### src/rtl/lcd1602_screen_ctrl_if.sv
// Application-side and drive-side signal bundle for lcd1602_screen_ctrl.
// The controller uses the slave modport; the application/drive side uses master.
interface lcd1602_screen_ctrl_if;
  logic        wr_en;
  logic [4:0]  wr_addr;
  logic [7:0]  wr_char;
  logic        refresh_all;
  logic        busy;
  logic        timeout_err;
  logic        drv_ready;
  logic        drv_done;
  logic        drv_show_flag;
  logic [15:0] drv_addr_data;

  modport master (
    output wr_en, wr_addr, wr_char, refresh_all, drv_ready, drv_done,
    input  busy, timeout_err, drv_show_flag, drv_addr_data
  );

  modport slave (
    input  wr_en, wr_addr, wr_char, refresh_all, drv_ready, drv_done,
    output busy, timeout_err, drv_show_flag, drv_addr_data
  );
endinterface

### src/rtl/lcd1602_screen_ctrl.sv
// 2x16 frame buffer with per-cell dirty tracking, serialising changed cells onto lcd1602_drive.
// Define LCD_SCREEN_DEDUP_EN to suppress dirty marking for writes that leave a cell unchanged.
module lcd1602_screen_ctrl #(
  parameter logic [7:0]  ROW0_BASE    = 8'h80,
  parameter logic [7:0]  ROW1_BASE    = 8'hC0,
  parameter logic [23:0] DONE_TIMEOUT = 24'd5_000_000
) (
  input logic                 clk,
  input logic                 rst,
  lcd1602_screen_ctrl_if.slave bus
);

  typedef enum logic [1:0] {
    S_WAIT_READY,
    S_SCAN,
    S_ISSUE,
    S_WAIT_DONE
  } state_t;

  state_t      state;
  logic [7:0]  char_buf [32];
  logic [31:0] dirty;
  logic [4:0]  ptr;
  logic [23:0] tmo_cnt;
  logic        show_flag;
  logic [15:0] addr_data;
  logic        tmo_err;
  logic        wr_mark;
  logic [7:0]  row_base;

  always_comb begin
    wr_mark = bus.wr_en;
`ifdef LCD_SCREEN_DEDUP_EN
    wr_mark = bus.wr_en && (char_buf[bus.wr_addr] != bus.wr_char);
`endif
    row_base = ptr[4] ? ROW1_BASE : ROW0_BASE;
  end

  // Dirty updates are ordered so later sets override the issue-time clear.
  always_ff @(posedge clk) begin
    if (rst) begin
      state     <= S_WAIT_READY;
      ptr       <= '0;
      dirty     <= '1;
      tmo_cnt   <= '0;
      show_flag <= 1'b0;
      addr_data <= '0;
      tmo_err   <= 1'b0;
      for (int unsigned i = 0; i < 32; i++) char_buf[i[4:0]] <= 8'h20;
    end else begin
      show_flag <= 1'b0;
      tmo_err   <= 1'b0;
      case (state)
        S_WAIT_READY: begin
          if (bus.drv_ready) state <= S_SCAN;
        end
        S_SCAN: begin
          if (dirty[ptr]) state <= S_ISSUE;
          else            ptr   <= ptr + 5'd1;
        end
        S_ISSUE: begin
          show_flag  <= 1'b1;
          addr_data  <= {row_base + {4'd0, ptr[3:0]}, char_buf[ptr]};
          dirty[ptr] <= 1'b0;
          tmo_cnt    <= '0;
          state      <= S_WAIT_DONE;
        end
        S_WAIT_DONE: begin
          if (bus.drv_done) begin
            ptr   <= ptr + 5'd1;
            state <= S_WAIT_READY;
          end else if (tmo_cnt == DONE_TIMEOUT - 24'd1) begin
            tmo_err    <= 1'b1;
            dirty[ptr] <= 1'b1;
            state      <= S_WAIT_READY;
          end else begin
            tmo_cnt <= tmo_cnt + 24'd1;
          end
        end
        default: state <= S_WAIT_READY;
      endcase
      if (bus.wr_en)       char_buf[bus.wr_addr] <= bus.wr_char;
      if (wr_mark)         dirty[bus.wr_addr]    <= 1'b1;
      if (bus.refresh_all) dirty                 <= '1;
    end
  end

  assign bus.busy          = (|dirty) | (state != S_SCAN);
  assign bus.timeout_err   = tmo_err;
  assign bus.drv_show_flag = show_flag;
  assign bus.drv_addr_data = addr_data;

endmodule

### src/flat_wrapper.sv
// flat-port wrapper written by rule: the top's interface ports become plain ports
module lcd1602_screen_ctrl_flat 
#(
  parameter logic [7:0]  ROW0_BASE    = 8'h80,
  parameter logic [7:0]  ROW1_BASE    = 8'hC0,
  parameter logic [23:0] DONE_TIMEOUT = 24'd5_000_000
)
  (clk, rst, bus_wr_en, bus_wr_addr, bus_wr_char, bus_refresh_all, bus_drv_ready, bus_drv_done, bus_busy, bus_timeout_err, bus_drv_show_flag, bus_drv_addr_data);
  lcd1602_screen_ctrl_if bus_i ();
  input logic clk;
  input logic rst;
  input wire logic [$bits(bus_i.wr_en)-1:0] bus_wr_en;
  input wire logic [$bits(bus_i.wr_addr)-1:0] bus_wr_addr;
  input wire logic [$bits(bus_i.wr_char)-1:0] bus_wr_char;
  input wire logic [$bits(bus_i.refresh_all)-1:0] bus_refresh_all;
  input wire logic [$bits(bus_i.drv_ready)-1:0] bus_drv_ready;
  input wire logic [$bits(bus_i.drv_done)-1:0] bus_drv_done;
  output wire logic [$bits(bus_i.busy)-1:0] bus_busy;
  output wire logic [$bits(bus_i.timeout_err)-1:0] bus_timeout_err;
  output wire logic [$bits(bus_i.drv_show_flag)-1:0] bus_drv_show_flag;
  output wire logic [$bits(bus_i.drv_addr_data)-1:0] bus_drv_addr_data;
  assign bus_i.wr_en = bus_wr_en;
  assign bus_i.wr_addr = bus_wr_addr;
  assign bus_i.wr_char = bus_wr_char;
  assign bus_i.refresh_all = bus_refresh_all;
  assign bus_i.drv_ready = bus_drv_ready;
  assign bus_i.drv_done = bus_drv_done;
  assign bus_busy = bus_i.busy;
  assign bus_timeout_err = bus_i.timeout_err;
  assign bus_drv_show_flag = bus_i.drv_show_flag;
  assign bus_drv_addr_data = bus_i.drv_addr_data;
  lcd1602_screen_ctrl #(.ROW0_BASE(ROW0_BASE), .ROW1_BASE(ROW1_BASE), .DONE_TIMEOUT(DONE_TIMEOUT)) u_core (.clk(clk), .rst(rst), .bus(bus_i));
endmodule
### config.mk
export PLATFORM = asap7
export DESIGN_NAME = lcd1602_screen_ctrl_flat
export DESIGN_NICKNAME = d
export VERILOG_FILES = /design/src/rtl/lcd1602_screen_ctrl_if.sv /design/src/rtl/lcd1602_screen_ctrl.sv /design/src/flat_wrapper.sv
export SDC_FILE = /design/constraint.sdc
export NUM_CORES = 1
export LEC_CHECK = 0
export BUFFER_PORTS_ARGS = -buffer_cell BUFx2_ASAP7_75t_R
export CORE_MARGIN = 2
export CORE_UTILIZATION = 54
export CORNER = WC
export CTS_CLUSTER_DIAMETER = 20
export DETAILED_ROUTE_END_ITERATION = 10
export PLACE_DENSITY = 0.72
export SLEW_MARGIN = 20
export SYNTH_ARGS = -nofsm -noshare
export SYNTH_HDL_FRONTEND = slang
export SYNTH_SLANG_ARGS = --single-unit
### constraint.sdc
# times in ps, capacitances in fF
create_clock -name clk -period 570 [get_ports clk]
set_input_delay 28.5 -clock clk [delete_from_list [all_inputs] [get_ports clk]]
set_output_delay 28.5 -clock clk [all_outputs]
set_load 0.5 [all_outputs]
==> metrics.yaml, run 1 <==
outcome:
  status: "complete, no violations"
global_routing:
  grt.busiest_layer: "M2"
  m2_usage_pct: 25.76
  use_m3_pct: 19.76
  grt_util_m4_pct: 2.600
  grt_pass1_wl_um: 8957
  grtUsageTotal_pct: 10.17
  grt_max_degree: 67
  overflow: 0
  grt_pass1_vias: 15880
route:
  wl_per_cell_um: 2.793
  wl_m2_um: 2337
  wl_m3_um: 2778
  antenna_left: 0
  vias: 18440
  firstDrtPassIters: 6
  route.m4.wl_um: 771
  post_drt_via_cell_ratio: 8.587
  drt-total-wl_um: 5996
  drc: 0
  drt_iter0_markers: 548
synthesis:
  ys_warn_count: 1
  synth_area_um2: 266.6
  ys_seq_area_share_pct: 36.64
  synth_cells: 2234
  ys_seq_elements: 335
  syn_area_per_cell_um2: 0.1193
  synth.distinct_cells: 37
critical_path:
  r2r_slack_ps: 20
  rr_startpoint: "u_core.ptr[0]"
  endpoint_kind: "flip-flop"
  cp_num_buf_inv: 2
  critPathMaxFanout: 29
  start_kind: "flip-flop"
  rr_endpoint: "u_core.ptr[1]"
  critPathKind: "flip-flop to flip-flop"
  required_ps: 682
  worst-endpoint-arrival_ps: 662
  path_delay_family: "simple AND/OR/NAND/NOR gates"
  cp_num_cells: 8
  critical-path-max-stage-delay_ps: 149
  path_cells: "BUFx6f, OA211x2, OAI21x1, AND5x1, AND3x1, BUFx3, AND4x1, OR4x1"
  critPathSlowestCell: "DFFHQNx3"
  r2r.worst_path.cells: 8
floorplan:
  die_w_um: 26.22
  die-area_um2: 687.4
  die_y_um: 26.22
  io_pins: 38
  start_util_pct: 55.06
  core_region_area_um2: 484.2
  rows: 81
sta:
  final.period_utilization_pct: 96.58
  worst_pin_slew_ps: 240.8
  slew_viol_final: 0
  setup_tns_ps: 0
  rsz0062_at_grt: "no"
  finClkSkew_ps: 14.30
  setup_violations: 0
  period_minus_slack_ps: 550.5
  finalHoldViolations: 0
  fmax_mhz: 1817
  max_slew_margin_pct: 24.75
finish:
  final_nets: 1990
  layout-drive-gt1-share_pct: 35.31
  fin_util_pct: 53.88
  fillerInstances: 2471
  syn_to_final_growth_pct: -2.155
  diodes: 0
pwr:
  max-vdd-ir-drop_uv: 2484
  power_density_nw_per_um2: 5061
  leakage_uw: 3.726
clock_tree:
  cts_tree: "built"
  cts_buffer_depth: 3
  htreeDepth: 1
  cts_buffers: 20
  cts.clk_slew.worst_paths_ps: 24
  root_buffer: "BUFx8"
  clock_sinks: 335
  clkLatencyLatePin_ps: 132
min_path:
  hold_class: "input pin to flip-flop"
  min_from: "bus_wr_char[6]"
  hold_end: "u_core.char_buf[30][6]"
  holdPathStages: 2
place:
  io_buffer_count: 35
  place_hpwl_um: 3992
  gp_congestion: 0.6121
flow_run:
  cap_violations: 0
[cell families after synthesis]
group           share of synthesized area (%)
compound gates                          27.35
simple gates                            21.59
buf+inv                                 14.16
flops                                   36.64
xor+xnor                               0.2406
other cells                           0.01641
[synthesized netlist by cell type (all sizes together)]
library cell	count	area share [%]
TIELO	1	0.016
AND3	72	2.4
AO222	5	0.33
AND4	13	0.50
XNOR2	2	0.12
BUF	416	11
INV	165	2.7
AOI221	1	0.077
AND2	25	0.84
NAND2	349	11
NOR3	2	0.12
DFFHQN	335	37
OA33	1	0.055
OR3	65	2.1
OAI21	57	2.5
AO211	1	0.087
AO33	1	0.055
AO22	7	0.34
OR4	22	0.85
AO21	160	5.2
AND5	5	0.22
AOI21	5	0.22
AO32	3	0.13
OA21	77	2.9
OA211	350	15
OR2	63	2.1
NOR2	19	0.62
AOI22	1	0.055
XOR2	2	0.12
OR5	9	0.39
[worst max path at each step]
stage / slack [ps] / end / start
after global placement: 23 / u_core.ptr[3] / u_core.ptr[0]
after detailed placement: 18 / u_core.ptr[3] / u_core.ptr[0]
after CTS: 11 / u_core.bus.drv_addr_data[3] / u_core.ptr[0]
final: 20 / u_core.ptr[1] / u_core.ptr[0]
after floorplan: 23 / u_core.tmo_cnt[22] / u_core.tmo_cnt[3]
after global routing: 5 / u_core.ptr[1] / u_core.ptr[0]
[worst register-to-register path: stages (launching register included)]
cell      delay (ps)
DFFHQNx3         149
BUFx6f            67
OA211x2           64
OAI21x1           20
AND5x1            59
AND3x1            41
BUFx3             50
AND4x1            54
OR4x1             28
[area by class of cell]
type                    count  area (um^2)  share of cell area [%]
flip-flops and latches    335        97.74                   37.47
tie cells                   2      0.08748                 0.03353
well taps                 162        4.724                   1.811
inverters                 165        7.334                   2.811
repair buffers            130        11.17                   4.281
clock buffers              30        8.121                   3.113
clock inverters             6       0.5540                  0.2124
multi-input cells        1317        131.1                   50.27
[power by group]
group / switching, uW / internal [uW]
Clock: 197 / 239
Sequential: 11.7 / 570
Combinational: 173 / 125
Total: 382 / 935
[registers in the layout, summed over array words and instances, names as in the netlist]
register / count
u_core.dirty: 32
u_core.char_buf: 256
u_core.state: 2
u_core.tmo_cnt: 24
u_core.bus.timeout_err: 1
u_core.bus.drv_show_flag: 1
u_core.bus.drv_addr_data: 14
u_core.ptr: 5
[stage by stage]
step	area [um^2]	instances	worst slack, ps	hold WS, ps	power [uW]
3_5_place_dp	250.9	2096	18.21	79.57	896.7
4_1_cts	260.2	2141	11.42	1.542	1319
3_3_place_gp	249.9	2088	23.24	78.56	895.1
6_report	260.9	2147	19.51	10.07	1320
2_1_floorplan	266.7	2235	22.51	63.98	854.9
5_1_grt	260.9	2147	5.284	5.581	1350
[routing by layer]
layer  vias to the layer above  part of all wire [%]
M5                           4                   1.7
M2                       10160                    39
M4                          87                    13
M6                           0                 0.067
M3                        1271                    46
M1                        6912                     -
M7                           -                     0
[timing repair]
action,4_1_cts,5_1_grt
endpoints found under the setup margin,0,6
gates resized for setup,0,2
hold buffers,9,0
setup buffers,0,2
endpoints found under the hold margin,10,0
[placed cells by master, fill, tap and decap left out, types with 3 or more instances in the layout]
cell type    n
BUFx4f      10
BUFx6f      15
BUFx10       3
AND5x1       5
OA211x2    350
BUFx5        3
INVx5        4
AO32x1       3
DFFHQNx1   333
OAI21x1     57
OA21x2      77
INVx1      162
BUFx16f     18
AOI21x1      5
NOR2x1      19
NAND2x1    349
OR2x2       61
AO222x2      5
INVx3        3
BUFx2      101
AO21x1     160
AO22x1       7
BUFx3        5
BUFx8        3
AND4x1      13
OR4x1       21
OR3x1       64
OR5x1        9
AND3x1      71
AND2x2      24
Power figures use the tool's default switching activity.
==> run 2: changes to the inputs <==
- BUFFER_PORTS_ARGS: -buffer_cell BUFx2_ASAP7_75t_R -> default
- CORE_UTILIZATION: 54 -> 25
- CTS_CLUSTER_DIAMETER: 20 -> 8
- DONT_BUFFER_PORTS: default -> 1
- PLACE_DENSITY: 0.72 -> default
==> run 2 against run 1 <==
Critical path depth unchanged; sequential power hardly changed; maximum frequency is 1.5% lower; hold slack lost 3.3 ps; global-route usage fell by 4.5 points; routed wire length increased by 12%; non-clock buffer count up 7; critical endpoint is now u_core.bus.drv_addr_data[0].
==> metrics.yaml, run 2 (synthesis gave the netlist of run 1 again) <==
sta:
  worst_pin_slew_ps: 228.3  # -12.49 ps
  max_slew_margin_pct: 28.65  # +3.9 points
  setup_violations: 0  # unchanged
  finClkSkew_ps: 17.54  # +3.235 ps
  rsz0062_at_grt: "no"
  period_minus_slack_ps: 558.9  # +8.403 ps
  fmax_mhz: 1789  # -1.5%
  setup_tns_ps: 0  # unchanged
  slew_viol_final: 0  # unchanged
  finalHoldViolations: 0  # unchanged
  hold_ws_ps: 6.737  # -3.328 ps
  final.period_utilization_pct: 98.05  # +1.5 points
critical_path:
  endpoint_kind: "flip-flop"
  critical-path-max-stage-delay_ps: 104  # -45 ps
  required_ps: 697  # +14 ps
  critPathMaxFanout: 38  # +31%
  cp_common_cell: "OA21x2"
  cp_num_buf_inv: 2  # unchanged
  critPathKind: "flip-flop to flip-flop"
  path_cells: "BUFx6f, BUFx5, NAND2x1, OA211x2, OA21x2, OR4x1, OR3x1, OA21x2"
  worst-endpoint-arrival_ps: 685  # +23 ps
  path_delay_family: "buffers and inverters"
  critPathSlowestCell: "DFFHQNx3"
  start_kind: "flip-flop"
global_routing:
  grt_pass1_vias: 15510  # -2.4%
  overflow: 0  # unchanged
  grt_util_m4_pct: 1.455  # -1.1 points
  grt_max_degree: 90  # +34%
  grt.busiest_layer: "M2"
  use_m3_pct: 10.57  # -9.2 points
  grtUsageTotal_pct: 5.620  # -4.5 points
  m2_usage_pct: 14.49  # -11 points
  grt_pass1_wl_um: 9595  # +7.1%
route:
  post_drt_via_cell_ratio: 8.070  # -6.0%
  vias: 18630  # +1.1%
  wl_m3_um: 3055  # +10%
  drc: 0  # unchanged
  firstDrtPassIters: 4  # -2
  route.m4.wl_um: 685  # -11%
  wl_m2_um: 2820  # +21%
  antenna_left: 0  # unchanged
  drt-total-wl_um: 6710  # +12%
  drt_iter0_markers: 536  # -2.2%
  wl_per_cell_um: 2.906  # +4.1%
finish:
  fillerInstances: 4499  # +82%
  largest_reg_flops: 256  # unchanged
  final_common_cell: "OA211x2"
  instances_no_fill: 2309  # +7.5%
  syn_to_final_growth_pct: 1.931
  final_nets: 2005  # +0.75%
  seq_area_um2: 97.74  # unchanged
  diodes: 0  # unchanged
  reg_top3: "u_core.char_buf (256), u_core.dirty (32), u_core.tmo_cnt (24)"
  final_cell_mix: "350 x OA211x2, 349 x NAND2x1, 333 x DFFHQNx1, 162 x INVx1, 160 x AO21x1"
  largest_register: "u_core.char_buf"
  layout-drive-gt1-share_pct: 36.06  # +0.74 points
  multi_input_area_um2: 131.1  # unchanged
place:
  gp_congestion: 0.5623  # -8.1%
  io_buffer_count: 0  # -100%
  place_hpwl_um: 4364  # +9.3%
  dp.cells: 2198  # +4.9%
pwr:
  leakage_uw: 3.834  # +2.9%
  max-vdd-ir-drop_uv: 3036  # +22%
  power_density_nw_per_um2: 5358  # +5.9%
  p_total_uw: 1456  # +10%
clock_tree:
  root_buffer: "BUFx8"
  cts_buffers: 28  # +40%
  cts.clk_slew.worst_paths_ps: 27  # +2 ps
  cts_buffer_depth: 3  # unchanged
  htreeDepth: 1  # unchanged
  clock_sinks: 335  # unchanged
  cts_tree: "built"
  clkLatencyLatePin_ps: 145  # +13 ps
  cts_setup_buffers: 0  # unchanged
flow_run:
  cap_violations: 0  # unchanged
outcome:
  status: "complete, no violations"
min_path:
  hold_class: "input pin to flip-flop"
floorplan:
  die-area_um2: 1344  # +95%
  io_pins: 38  # unchanged
  start_util_pct: 25.27  # -30 points
  rows: 120  # +48%
  core_region_area_um2: 1055  # +120%
  die_y_um: 36.66  # +40%
  die_w_um: 36.66  # +40%
## run 2: cell count changes in the layout (fill, tap and decap cells not counted), sizes merged
| cell | before | now |
|---|---|---|
| CKINVDC | 0 | 11 |
| BUF | 160 | 172 |
## run 2: final cells by class
cell class                 count  share of cell area, %
clock buffer                  35                  3.654
clock inverter                17                  1.642
inverter                     165                  2.693
multi-input combinational   1317                  48.25
sequential                   335                  35.97
tap                          301                  3.230
tie                            2                0.03219
timing repair buffer         137                  4.528
## run 2: where the power goes
part | internal [uW] | total, uW | switching (uW)
logic | 128 | 311 | 181
registers | 571 | 581 | 9.11
clock network | 311 | 564 | 252
## run 2: through the flow
stage / instance area [um^2] / worst slack (ps) / util, %
4_1_cts: 269.5 / 10.14 / 25.54
3_3_place_gp: 251.4 / 26.50 / 23.83
3_5_place_dp: 252.2 / 22.81 / 23.90
6_report: 271.8 / 11.10 / 25.76
5_1_grt: 271.8 / 0.2551 / 25.76
2_1_floorplan: 266.7 / 22.51 / -
## run 2: final timing paths
kind / to / startpoint / depth (start not counted) / slack, ps
max reg2reg: u_core.bus.drv_addr_data[0] / u_core.ptr[0] / 8 / 11
min: u_core.char_buf[25][3] / bus_wr_char[3] / 2 / 7
min reg2reg: u_core.tmo_cnt[5] / u_core.tmo_cnt[5] / 1 / 83
max: u_core.bus.drv_addr_data[0] / u_core.ptr[0] / 8 / 11
## run 2: routing by layer
layer / share of wire, % / vias up
M1: - / 6950
M2: 42 / 10500
M3: 46 / 1089
M4: 10 / 92
M5: 2.2 / 0
M6: 0 / 0
M7: 0 / -
## run 2: timing repair
item | 4_1_cts | 5_1_grt
endpoints found under the setup margin | 0 | 5
hold endpoints to repair | 297 | 10
hold buffers | 39 | 10
